--- src/rtl/demux_pkg.sv ---
// Shared constants for the demux/mux steering family.
//   SEL_A..SEL_D : 2-bit select encodings for outputs a..d
//   N_OUT        : number of steered outputs
//   SEL_W        : select width
package demux_pkg;

    localparam int unsigned N_OUT = 4;
    localparam int unsigned SEL_W = 2;

    localparam logic [SEL_W-1:0] SEL_A = 2'b00;
    localparam logic [SEL_W-1:0] SEL_B = 2'b01;
    localparam logic [SEL_W-1:0] SEL_C = 2'b10;
    localparam logic [SEL_W-1:0] SEL_D = 2'b11;

endpackage

--- src/rtl/demux_1to4_decode_2to4.sv ---
// Combinational 2-bit to one-hot decoder, all-zero on any unmatched select.
//   sel : binary select, MSB first
//   en  : one-hot enable, en[i] set when sel == i
module decode_2to4
    import demux_pkg::*;
(
    input  logic [SEL_W-1:0] sel,
    output logic [N_OUT-1:0] en
);

    // Unmatched (X/Z) selects fall to the default, so no output is enabled.
    always_comb begin
        en = '0;
        case (sel)
            SEL_A:   en = 4'b0001;
            SEL_B:   en = 4'b0010;
            SEL_C:   en = 4'b0100;
            SEL_D:   en = 4'b1000;
            default: en = '0;
        endcase
    end

endmodule

--- src/rtl/demux_1to4.sv ---
// 1-to-4 demultiplexer: steers y onto a/b/c/d by {S_1,S_0}; unselected
// outputs are zero.
//   clk, rst   : clock (rising edge) and async active-high reset
//   y          : data to steer (WIDTH bits)
//   S_1, S_0   : select MSB / LSB
//   a, b, c, d : outputs for select 00 / 01 / 10 / 11
//   REG_OUT    : 1 = registered outputs (1-cycle latency), 0 = combinational
module demux_1to4
    import demux_pkg::*;
#(
    parameter int unsigned WIDTH   = 1,
    parameter int unsigned REG_OUT = 1
) (
    input  logic             clk,
    input  logic             rst,
    input  logic [WIDTH-1:0] y,
    input  logic             S_0,
    input  logic             S_1,
    output logic [WIDTH-1:0] a,
    output logic [WIDTH-1:0] b,
    output logic [WIDTH-1:0] c,
    output logic [WIDTH-1:0] d
);

    logic [N_OUT-1:0] en;
    logic [WIDTH-1:0] gated [N_OUT];

    decode_2to4 u_decode (
        .sel ({S_1, S_0}),
        .en  (en)
    );

    // Per-output AND gating with the replicated enable bit.
    always_comb begin
        for (int i = 0; i < int'(N_OUT); i++) begin
            gated[i] = y & {WIDTH{en[i]}};
        end
    end

    generate
        if (REG_OUT != 0) begin : g_reg
            // Output register bank; reset clears immediately and drops any pending value.
            always_ff @(posedge clk or posedge rst) begin
                if (rst) begin
                    a <= '0;
                    b <= '0;
                    c <= '0;
                    d <= '0;
                end else begin
                    a <= gated[0];
                    b <= gated[1];
                    c <= gated[2];
                    d <= gated[3];
                end
            end
        end else begin : g_bypass
            // Clock and reset have no function in the bypass build.
            logic unused_clk_rst;
            assign unused_clk_rst = clk ^ rst;

            assign a = gated[0];
            assign b = gated[1];
            assign c = gated[2];
            assign d = gated[3];
        end
    endgenerate

endmodule

--- config.mk ---
export PLATFORM = asap7
export DESIGN_NAME = demux_1to4
export DESIGN_NICKNAME = d
export VERILOG_FILES = /design/src/rtl/demux_pkg.sv /design/src/rtl/demux_1to4_decode_2to4.sv /design/src/rtl/demux_1to4.sv
export SDC_FILE = /design/constraint.sdc
export NUM_CORES = 1
export LEC_CHECK = 0
export ABC_CLOCK_PERIOD_IN_PS = 80
export CORE_AREA = 1 1 5.1 5.3
export CORNER = TC
export CTS_CLUSTER_SIZE = 10
export DETAILED_ROUTE_END_ITERATION = 16
export DIE_AREA = 0 0 6.1 6.3
export DONT_BUFFER_PORTS = 1
export PLACE_DENSITY = 0.36
export SETUP_SLACK_MARGIN = 15.0
export SLEW_MARGIN = 20
export SYNTH_ARGS = -nofsm -noshare
export SYNTH_HDL_FRONTEND = slang
export SYNTH_HIERARCHICAL = 1
export SYNTH_MINIMUM_KEEP_SIZE = 0
export SYNTH_SLANG_ARGS = --single-unit
export TNS_END_PERCENT = 5
--- constraint.sdc ---
# times in ps, capacitances in fF
create_clock -name clk -period 80 [get_ports clk]
set_input_delay 12 -clock clk [delete_from_list [all_inputs] [get_ports clk]]
set_output_delay 12 -clock clk [all_outputs]
set_load 2 [all_outputs]
==> results of run 1 <==
-- power groups by stage --
stage | logic (mW) | registers [mW] | clock network, mW
global route | 0.0196 | 0.0406 | 0.0647
global placement | 0.0117 | 0.0412 | 0
CTS | 0.0187 | 0.0406 | 0.0604
finish | 0.0185 | 0.0406 | 0.0594
floorplan | 0.0110 | 0.0412 | 0
detailed placement | 0.0117 | 0.0412 | 0
-- stage by stage --
stage	utilization	setup TNS [ps]	setup WS, ps	total power, mW
detailed placement	0.2196	-4.398	-1.354	0.05293
CTS	0.2640	-153.8	-38.76	0.1196
finish	0.2640	-149.8	-37.79	0.1185
floorplan	-	0	0.5538	0.05217
global placement	0.2196	-3.942	-1.153	0.05285
global route	0.2640	-167.1	-42.64	0.1249
-- metal layers --
metal | global-route usage | vias up | part of all wire
M5 | 0.02938 | 0 | 0.11
M1 | - | 72 | -
M6 | 0 | 0 | 0
M3 | 0.01871 | 12 | 0.32
M7 | 0 | - | 0
M4 | 0.01147 | 5 | 0.18
M2 | 0.02366 | 80 | 0.37
-- layout by cell type (no fill, tap or decap) --
| cell type | count |
|---|---|
| TIEHIx1 | 4 |
| INVx1 | 5 |
| INVx2 | 1 |
| AND2x4 | 1 |
| DFFASRHQNx1 | 4 |
| BUFx2 | 10 |
| NOR2x1 | 2 |
| AND2x2 | 5 |
-- kinds of logic after synthesis --
logic type / Yosys count
and+or+nand+nor: 8
other: 1
DFF: 4
buffers and inverters: 6
-- cell type report --
| type | count | area [µm²] | area share |
|---|---|---|---|
| tie | 4 | 0.1750 | 0.04040 |
| tap | 30 | 0.8748 | 0.2020 |
| clock buffer | 3 | 0.2187 | 0.05051 |
| inverter | 6 | 0.2770 | 0.06397 |
| timing repair buffer | 7 | 0.5103 | 0.1178 |
| sequential | 4 | 1.516 | 0.3502 |
| multi-input combinational | 8 | 0.7582 | 0.1751 |
-- cell usage after synthesis --
cell / number / area (µm²)
INVx1: 5 / 0.2187
TIEHIx1: 1 / 0.04374
INVx2: 1 / 0.05832
NOR2x1: 2 / 0.1750
AND2x4: 1 / 0.1458
DFFASRHQNx1: 4 / 1.516
AND2x2: 5 / 0.4374
-- sequential cells by signal, summed over array words and instances, names as in the netlist --
name / flops
d: 1
a: 1
b: 1
c: 1
-- path summary, 6_finish.rpt --
kind | end | slack, ps | cells past startpoint | from
setup / recovery | d | -38 | 1 | d
hold / removal | c | 3 | 3 | S_0
max in group asynchronous | a | 53 | 4 | rst
min in group asynchronous | d | 11 | 4 | rst
-- what timing repair did --
item,in CTS,in global routing
setup endpoints to repair,4,4
hold buffers,7,0
setup buffers,0,0
hold endpoints to repair,8,0
resized for setup,0,0
==> impl_metrics.toml, run 1 <==
[outcome]
status = "finished, violations left"
violations = "setup timing"

[layout]
antenna_cells = 0
area_growth_pct = 66.87
drive_gt1_frac = 0.5313
fin_area_um2 = 4.330
n_fill_cell = 85
nets = 39
final_cells = 62

[sta]
final-hold-violation-count = 0
min_period_ps = 117.8
fin_hold_ws_ps = 2.877
rsz0062_at_grt = "true"
slew_headroom = 0.9241
setup_ws_ps = -37.79
maxSlewViolCount = 0
setup_viol_count_final = 4
period_share = 1.472
fmaxAchievable_mhz = 8490
worst_pin_slew_ps = 24.29

[drt]
ant_nets = 0
vias_per_cell = 2.726
wl_um = 38
routedWlPerCell_um = 0.6129
vias = 169
dr_wl_m4_um = 7
post-route-drc-count = 0
drt-initial-drc-count = 7
drtPass1Iterations = 2
m2_length_um = 14
m3_length_um = 12

[placed_design]
port_buffers = 0
routabilityCongestion = 0.4646
dp_hpwl_um = 31.30
dp.cells = 52
dpl_cell_area_um2 = 3.601

[clocking]
cts_num_sinks = 4
htreeDepth = 1
ctsLongestPathBuffers = 2
numCtsBuffers = 3
tritoncts = "built"
clkTransAtPathRegs_ps = 9
clockRootBuffer = "BUFx2"

[floorplan]
io_pins = 9
start_util = 0.1582
coreArea_um2 = 16.40
dieArea_um2 = 38.43
num_rows = 15
die_y_um = 6.300
die-width_um = 6.100

[global_routing]
grt_pass1_wl_um = 62
grt_overflow = 0
grt_pass1_vias = 188
globalRouteTotalUtil = 0.01598
grt_max_degree = 5

[setup_path]
crit_type = "reg2out"
max_stage_delay_ps = 53
path_cells = "INVx1"
crit_buf_inv = 1
cp_top_family = "flip-flops"
cp_max_fo = 1
worstSetupStartpointType = "register"
end_kind = "primary output"
worstPathArrival_ps = 106
cp.required_ps = 68
cpMaxStageDelayCell = "DFFASRHQNx1"

[power]
p_leak_nw = 2.365
vdd_drop_max_uv = 4664
power.internal_uw = 87.00
p_seq_frac = 0.343
power.density_nw_per_um2 = 27370
power_frac_clock = 0.501
comb_power_share = 0.156
power.switching_uw = 31.51
p_sw_frac = 0.2659

[synth]
synth.avg_cell_area_um2 = 0.1366
synthCells = 19
synth_adder_area_share = 0
synth_xor_area_frac = 0
yosysSeqAreaShare = 0.5843
synth_comb_area_leader = "simple AND/OR/NAND/NOR gates"
syn_area_um2 = 2.595
yosys_warnings = 33
synth_compound_area_frac = 0
synthSimpleGateAreaFrac = 0.2921
synth_seq_cells = 4
ys_types = 7

[hold_path]
hp-class = "in2reg"

[job]
max-cap-violations = 0
Power figures use the tool's default switching activity.
==> run 2, diff against run 1 <==
- SETUP_SLACK_MARGIN: 15.0 -> 5.0
==> impl_metrics.toml, run 2 (synthesis gave the netlist of run 1 again) <==
[setup_path]
path_cells = "INVx1"
crit_type = "reg2out"
cp_top_family = "flip-flops"
cp_max_fo = 1
cpMaxStageDelayCell = "DFFASRHQNx1"
crit_buf_inv = 1
end_kind = "primary output"
cp.required_ps = 68
worstSetupStartpointType = "register"
max_stage_delay_ps = 53
worstPathArrival_ps = 106

[sta]
setup_ws_ps = -37.79
fin_setup_tns_ps = -149.8
worst_pin_slew_ps = 24.29
fmaxAchievable_mhz = 8490
min_period_ps = 117.8
maxSlewViolCount = 0
period_share = 1.472
final-hold-violation-count = 0
rsz0062_at_grt = "true"
slew_headroom = 0.9241
setup_viol_count_final = 4

[placed_design]
port_buffers = 0
dpl_cell_area_um2 = 3.601
dp.cells = 52
dp_hpwl_um = 31.30
routabilityCongestion = 0.4646

[layout]
nets = 40
final_cell_mix = "BUFx2 (11), INVx1 (5), AND2x2 (5)"
fin_area_um2 = 4.403
final_cells = 63
area_growth_pct = 69.68
antenna_cells = 0
mostFrequentLayoutCell = "BUFx2"
drive_gt1_frac = 0.5455

[drt]
post-route-drc-count = 0
vias = 174
drtPass1Iterations = 2
vias_per_cell = 2.762
wl_um = 39
drt-initial-drc-count = 7
routedWlPerCell_um = 0.6190
ant_nets = 0

[clocking]
clkTransAtPathRegs_ps = 9
htreeDepth = 1
numCtsBuffers = 3
ctsLongestPathBuffers = 2
tritoncts = "built"
cts_num_sinks = 4
ctsResizeCount = 0
cts_setup_buffers = 0
clockRootBuffer = "BUFx2"

[floorplan]
die_y_um = 6.300
num_rows = 15
dieArea_um2 = 38.43
io_pins = 9
coreArea_um2 = 16.40
die-width_um = 6.100
start_util = 0.1582

[hold_path]
hp-class = "in2reg"

[outcome]
status = "finished, violations left"
violations = "setup timing"

[global_routing]
grt_overflow = 0
grt_max_degree = 5
grt_pass1_vias = 190
grt_pass1_wl_um = 62
globalRouteTotalUtil = 0.01598

[power]
vdd_drop_max_uv = 4554
power.density_nw_per_um2 = 27060
p_leak_nw = 2.449

[job]
max-cap-violations = 0
[run 2: cell count changes in the layout (fill, tap and decap cells not counted)]
cell   delta
BUFx2     +1
[run 2: repair_timing]
| action | CTS | global route |
|---|---|---|
| gates cloned | 0 | 0 |
| hold buffers | 8 | 0 |
| endpoints found under the setup margin | 4 | 4 |
| endpoints found under the hold margin | 8 | 0 |
[run 2: final timing paths]
path                       start  endpoint  slack, ps  cells after the start
min in group asynchronous    rst         d         11                      4
max in group asynchronous    rst         a         53                      4
worst min-delay path         S_0         c          3                      3
worst max-delay path           d         d        -38                      1
[run 2: cell type report]
type | instances | area, µm²
Fill cell | 85 | 12.00
Sequential cell | 4 | 1.516
Tap cell | 30 | 0.8748
Multi-Input combinational cell | 8 | 0.7582
Timing Repair Buffer | 8 | 0.5832
Inverter | 6 | 0.2770
Clock buffer | 3 | 0.2187
Tie cell | 4 | 0.1750
[run 2: where the power goes]
group          switching, mW  internal (mW)
logic                0.00914         0.0100
clock network         0.0218         0.0376
registers           0.000599         0.0400
total                 0.0315         0.0876
[run 2: per-layer routing]
| layer | GRT usage | vias up | wire length (µm) |
|---|---|---|---|
| M1 | - | 74 | - |
| M2 | 0.02366 | 83 | 14 |
| M3 | 0.01871 | 12 | 12 |
| M4 | 0.01147 | 5 | 7 |
| M5 | 0.02938 | 0 | 4 |
| M6 | 0 | 0 | 0 |
| M7 | 0 | - | 0 |
[run 2: per-stage QoR]
step                setup slack, ps  utilization  hold WS, ps  power, mW
floorplan                    0.5538            -      -0.5454    0.05217
global placement             -1.153       0.2196       0.6411    0.05285
detailed placement           -1.354       0.2196       0.9476    0.05293
CTS                          -38.76       0.2684        2.371     0.1203
global route                 -42.64       0.2684        1.267     0.1255
finish                       -37.79       0.2684        2.885     0.1191
==> run 3, diff against run 2 <==
- ABC_AREA: default -> 1
==> impl_metrics.toml, run 3 <==
[layout]
fin_area_um2 = 4.403
multiInputGateArea_um2 = 0.6998
seqCellArea_um2 = 1.516
fin_util = 0.2684
drive_gt1_frac = 0.5294
mostFrequentLayoutCell = "BUFx2"
area_growth_pct = 69.68
n_fill_cell = 90
final_cell_mix = "BUFx2 (11), INVx1 (5), AND2x2 (5)"
antenna_cells = 0
nets = 41

[synth]
syn_area_um2 = 2.595
synth.avg_cell_area_um2 = 0.1298
yosys_most_used_dff = "DFFASRHQNx1"
yosys.area.top_type_share = 0.5843
synth_common_cells = "AND2x2 (5), INVx1 (5), DFFASRHQNx1 (4)"
synth_seq_cells = 4
synth_top_area_cell = "DFFASRHQNx1"
synthCells = 20
ys_types = 6
synth-async-reset-ratio = 1.000
yosysSeqAreaShare = 0.5843
yosys_warnings = 33
ys_top_cells_by_area = "DFFASRHQNx1 (58%), AND2x2 (17%), NOR2x1 (10%)"

[setup_path]
worstSetupStartpointType = "register"
crit_path_start = "b"
max_stage_delay_ps = 53
cp_top_family = "flip-flops"
cp.required_ps = 68
crit_buf_inv = 1
worstPathArrival_ps = 105
end_kind = "primary output"
cp_max_fo = 1
path_cells = "INVx1"
cpMaxStageDelayCell = "DFFASRHQNx1"
crit_type = "reg2out"

[placed_design]
dpl_cell_area_um2 = 3.601
dp_hpwl_um = 31.20
place_ws_ps = -1.564
port_buffers = 0
routabilityCongestion = 0.4641

[clocking]
htreeDepth = 1
clkTransAtPathRegs_ps = 9
tritoncts = "built"
cts_setup_buffers = 0
numCtsBuffers = 3
cts_num_sinks = 4
clockRootBuffer = "BUFx2"
ctsLongestPathBuffers = 2

[floorplan]
dieArea_um2 = 38.43
coreArea_um2 = 16.40
die-width_um = 6.100
die_y_um = 6.300
start_util = 0.1582
num_rows = 15
io_pins = 9

[outcome]
status = "finished, violations left"
violations = "setup timing"

[drt]
drt-initial-drc-count = 0
ant_nets = 0
wl_um = 37
routedWlPerCell_um = 0.5781
vias = 173
post-route-drc-count = 0
drtPass1Iterations = 1
vias_per_cell = 2.703

[global_routing]
m4_usage = 0.01032
grt_pass1_vias = 180
globalRouteTotalUtil = 0.01482
grt_max_degree = 5
grt_overflow = 0
use_m3 = 0.01709
globalRoutem2Util = 0.02058
grt_busiest_layer = "M5"
grt_pass1_wl_um = 59

[sta]
period_share = 1.467
setup_ws_ps = -37.38
rsz0062_at_grt = "true"
slew_headroom = 0.9252
final-hold-violation-count = 0
maxSlewViolCount = 0
fin_setup_tns_ps = -149.4
setup_viol_count_final = 4
min_period_ps = 117.4
worst_pin_slew_ps = 23.93
fmaxAchievable_mhz = 8519

[hold_path]
hold_start = "y"
hp-class = "in2reg"

[power]
finalPower_uw = 118.5
vdd_drop_max_uv = 3682
p_leak_nw = 2.367
power.density_nw_per_um2 = 26920

[job]
max-cap-violations = 0
## run 3: cell types whose count changed in the layout (fill, tap and decap cells not counted)
cell,previous run,this run
INVx2,1,2
AND2x4,1,0
NOR2x1,2,3
## run 3: layout make-up
type | count | share of cell area
Clock buffer | 3 | 0.04967
Inverter | 7 | 0.07616
Multi-Input combinational cell | 8 | 0.1589
Sequential cell | 4 | 0.3444
Tap cell | 30 | 0.1987
Tie cell | 4 | 0.03974
Timing Repair Buffer | 8 | 0.1325
## run 3: kinds of logic (layout without fill, tap and decap cells)
family,count (synthesis),after routing,synth area share
buffers and inverters,7,18,0.1292
DFF,4,4,0.5843
and+or+nand+nor,8,8,0.2697
other,1,4,0.01685
## run 3: worst paths after layout
| path | to | slack (ps) | cells past startpoint |
|---|---|---|---|
| setup / recovery | b | -37 | 1 |
| max in group asynchronous | c | 53 | 4 |
| hold / removal | c | 3 | 2 |
| min in group asynchronous | d | 11 | 4 |
## run 3: metal layers
layer  part of all wire  up-vias  wire length, µm
M7                    0        -                0
M6                    0        0                0
M5                 0.11        0                4
M4                 0.22        7                8
M3                 0.27       13               10
M2                 0.35       77               13
M1                    -       76                -
## run 3: per-stage QoR
step	instances	hold slack [ps]
3_5_place_dp	53	0.4795
4_1_cts	64	3.199
5_1_grt	64	2.623
6_report	64	3.500
2_1_floorplan	23	-0.5454
3_3_place_gp	53	0.6557
## run 3: report_power, final
part           internal [mW]  switching [mW]
registers             0.0400        0.000618
clock network         0.0376          0.0215
logic                0.00920         0.00957
## run 3: what timing repair did
action                                  CTS  global route
endpoints found under the hold margin     8             0
hold buffers                              8             0
endpoints found under the setup margin    4             4
gates resized for setup                   0             0
pin swaps                                 0             0
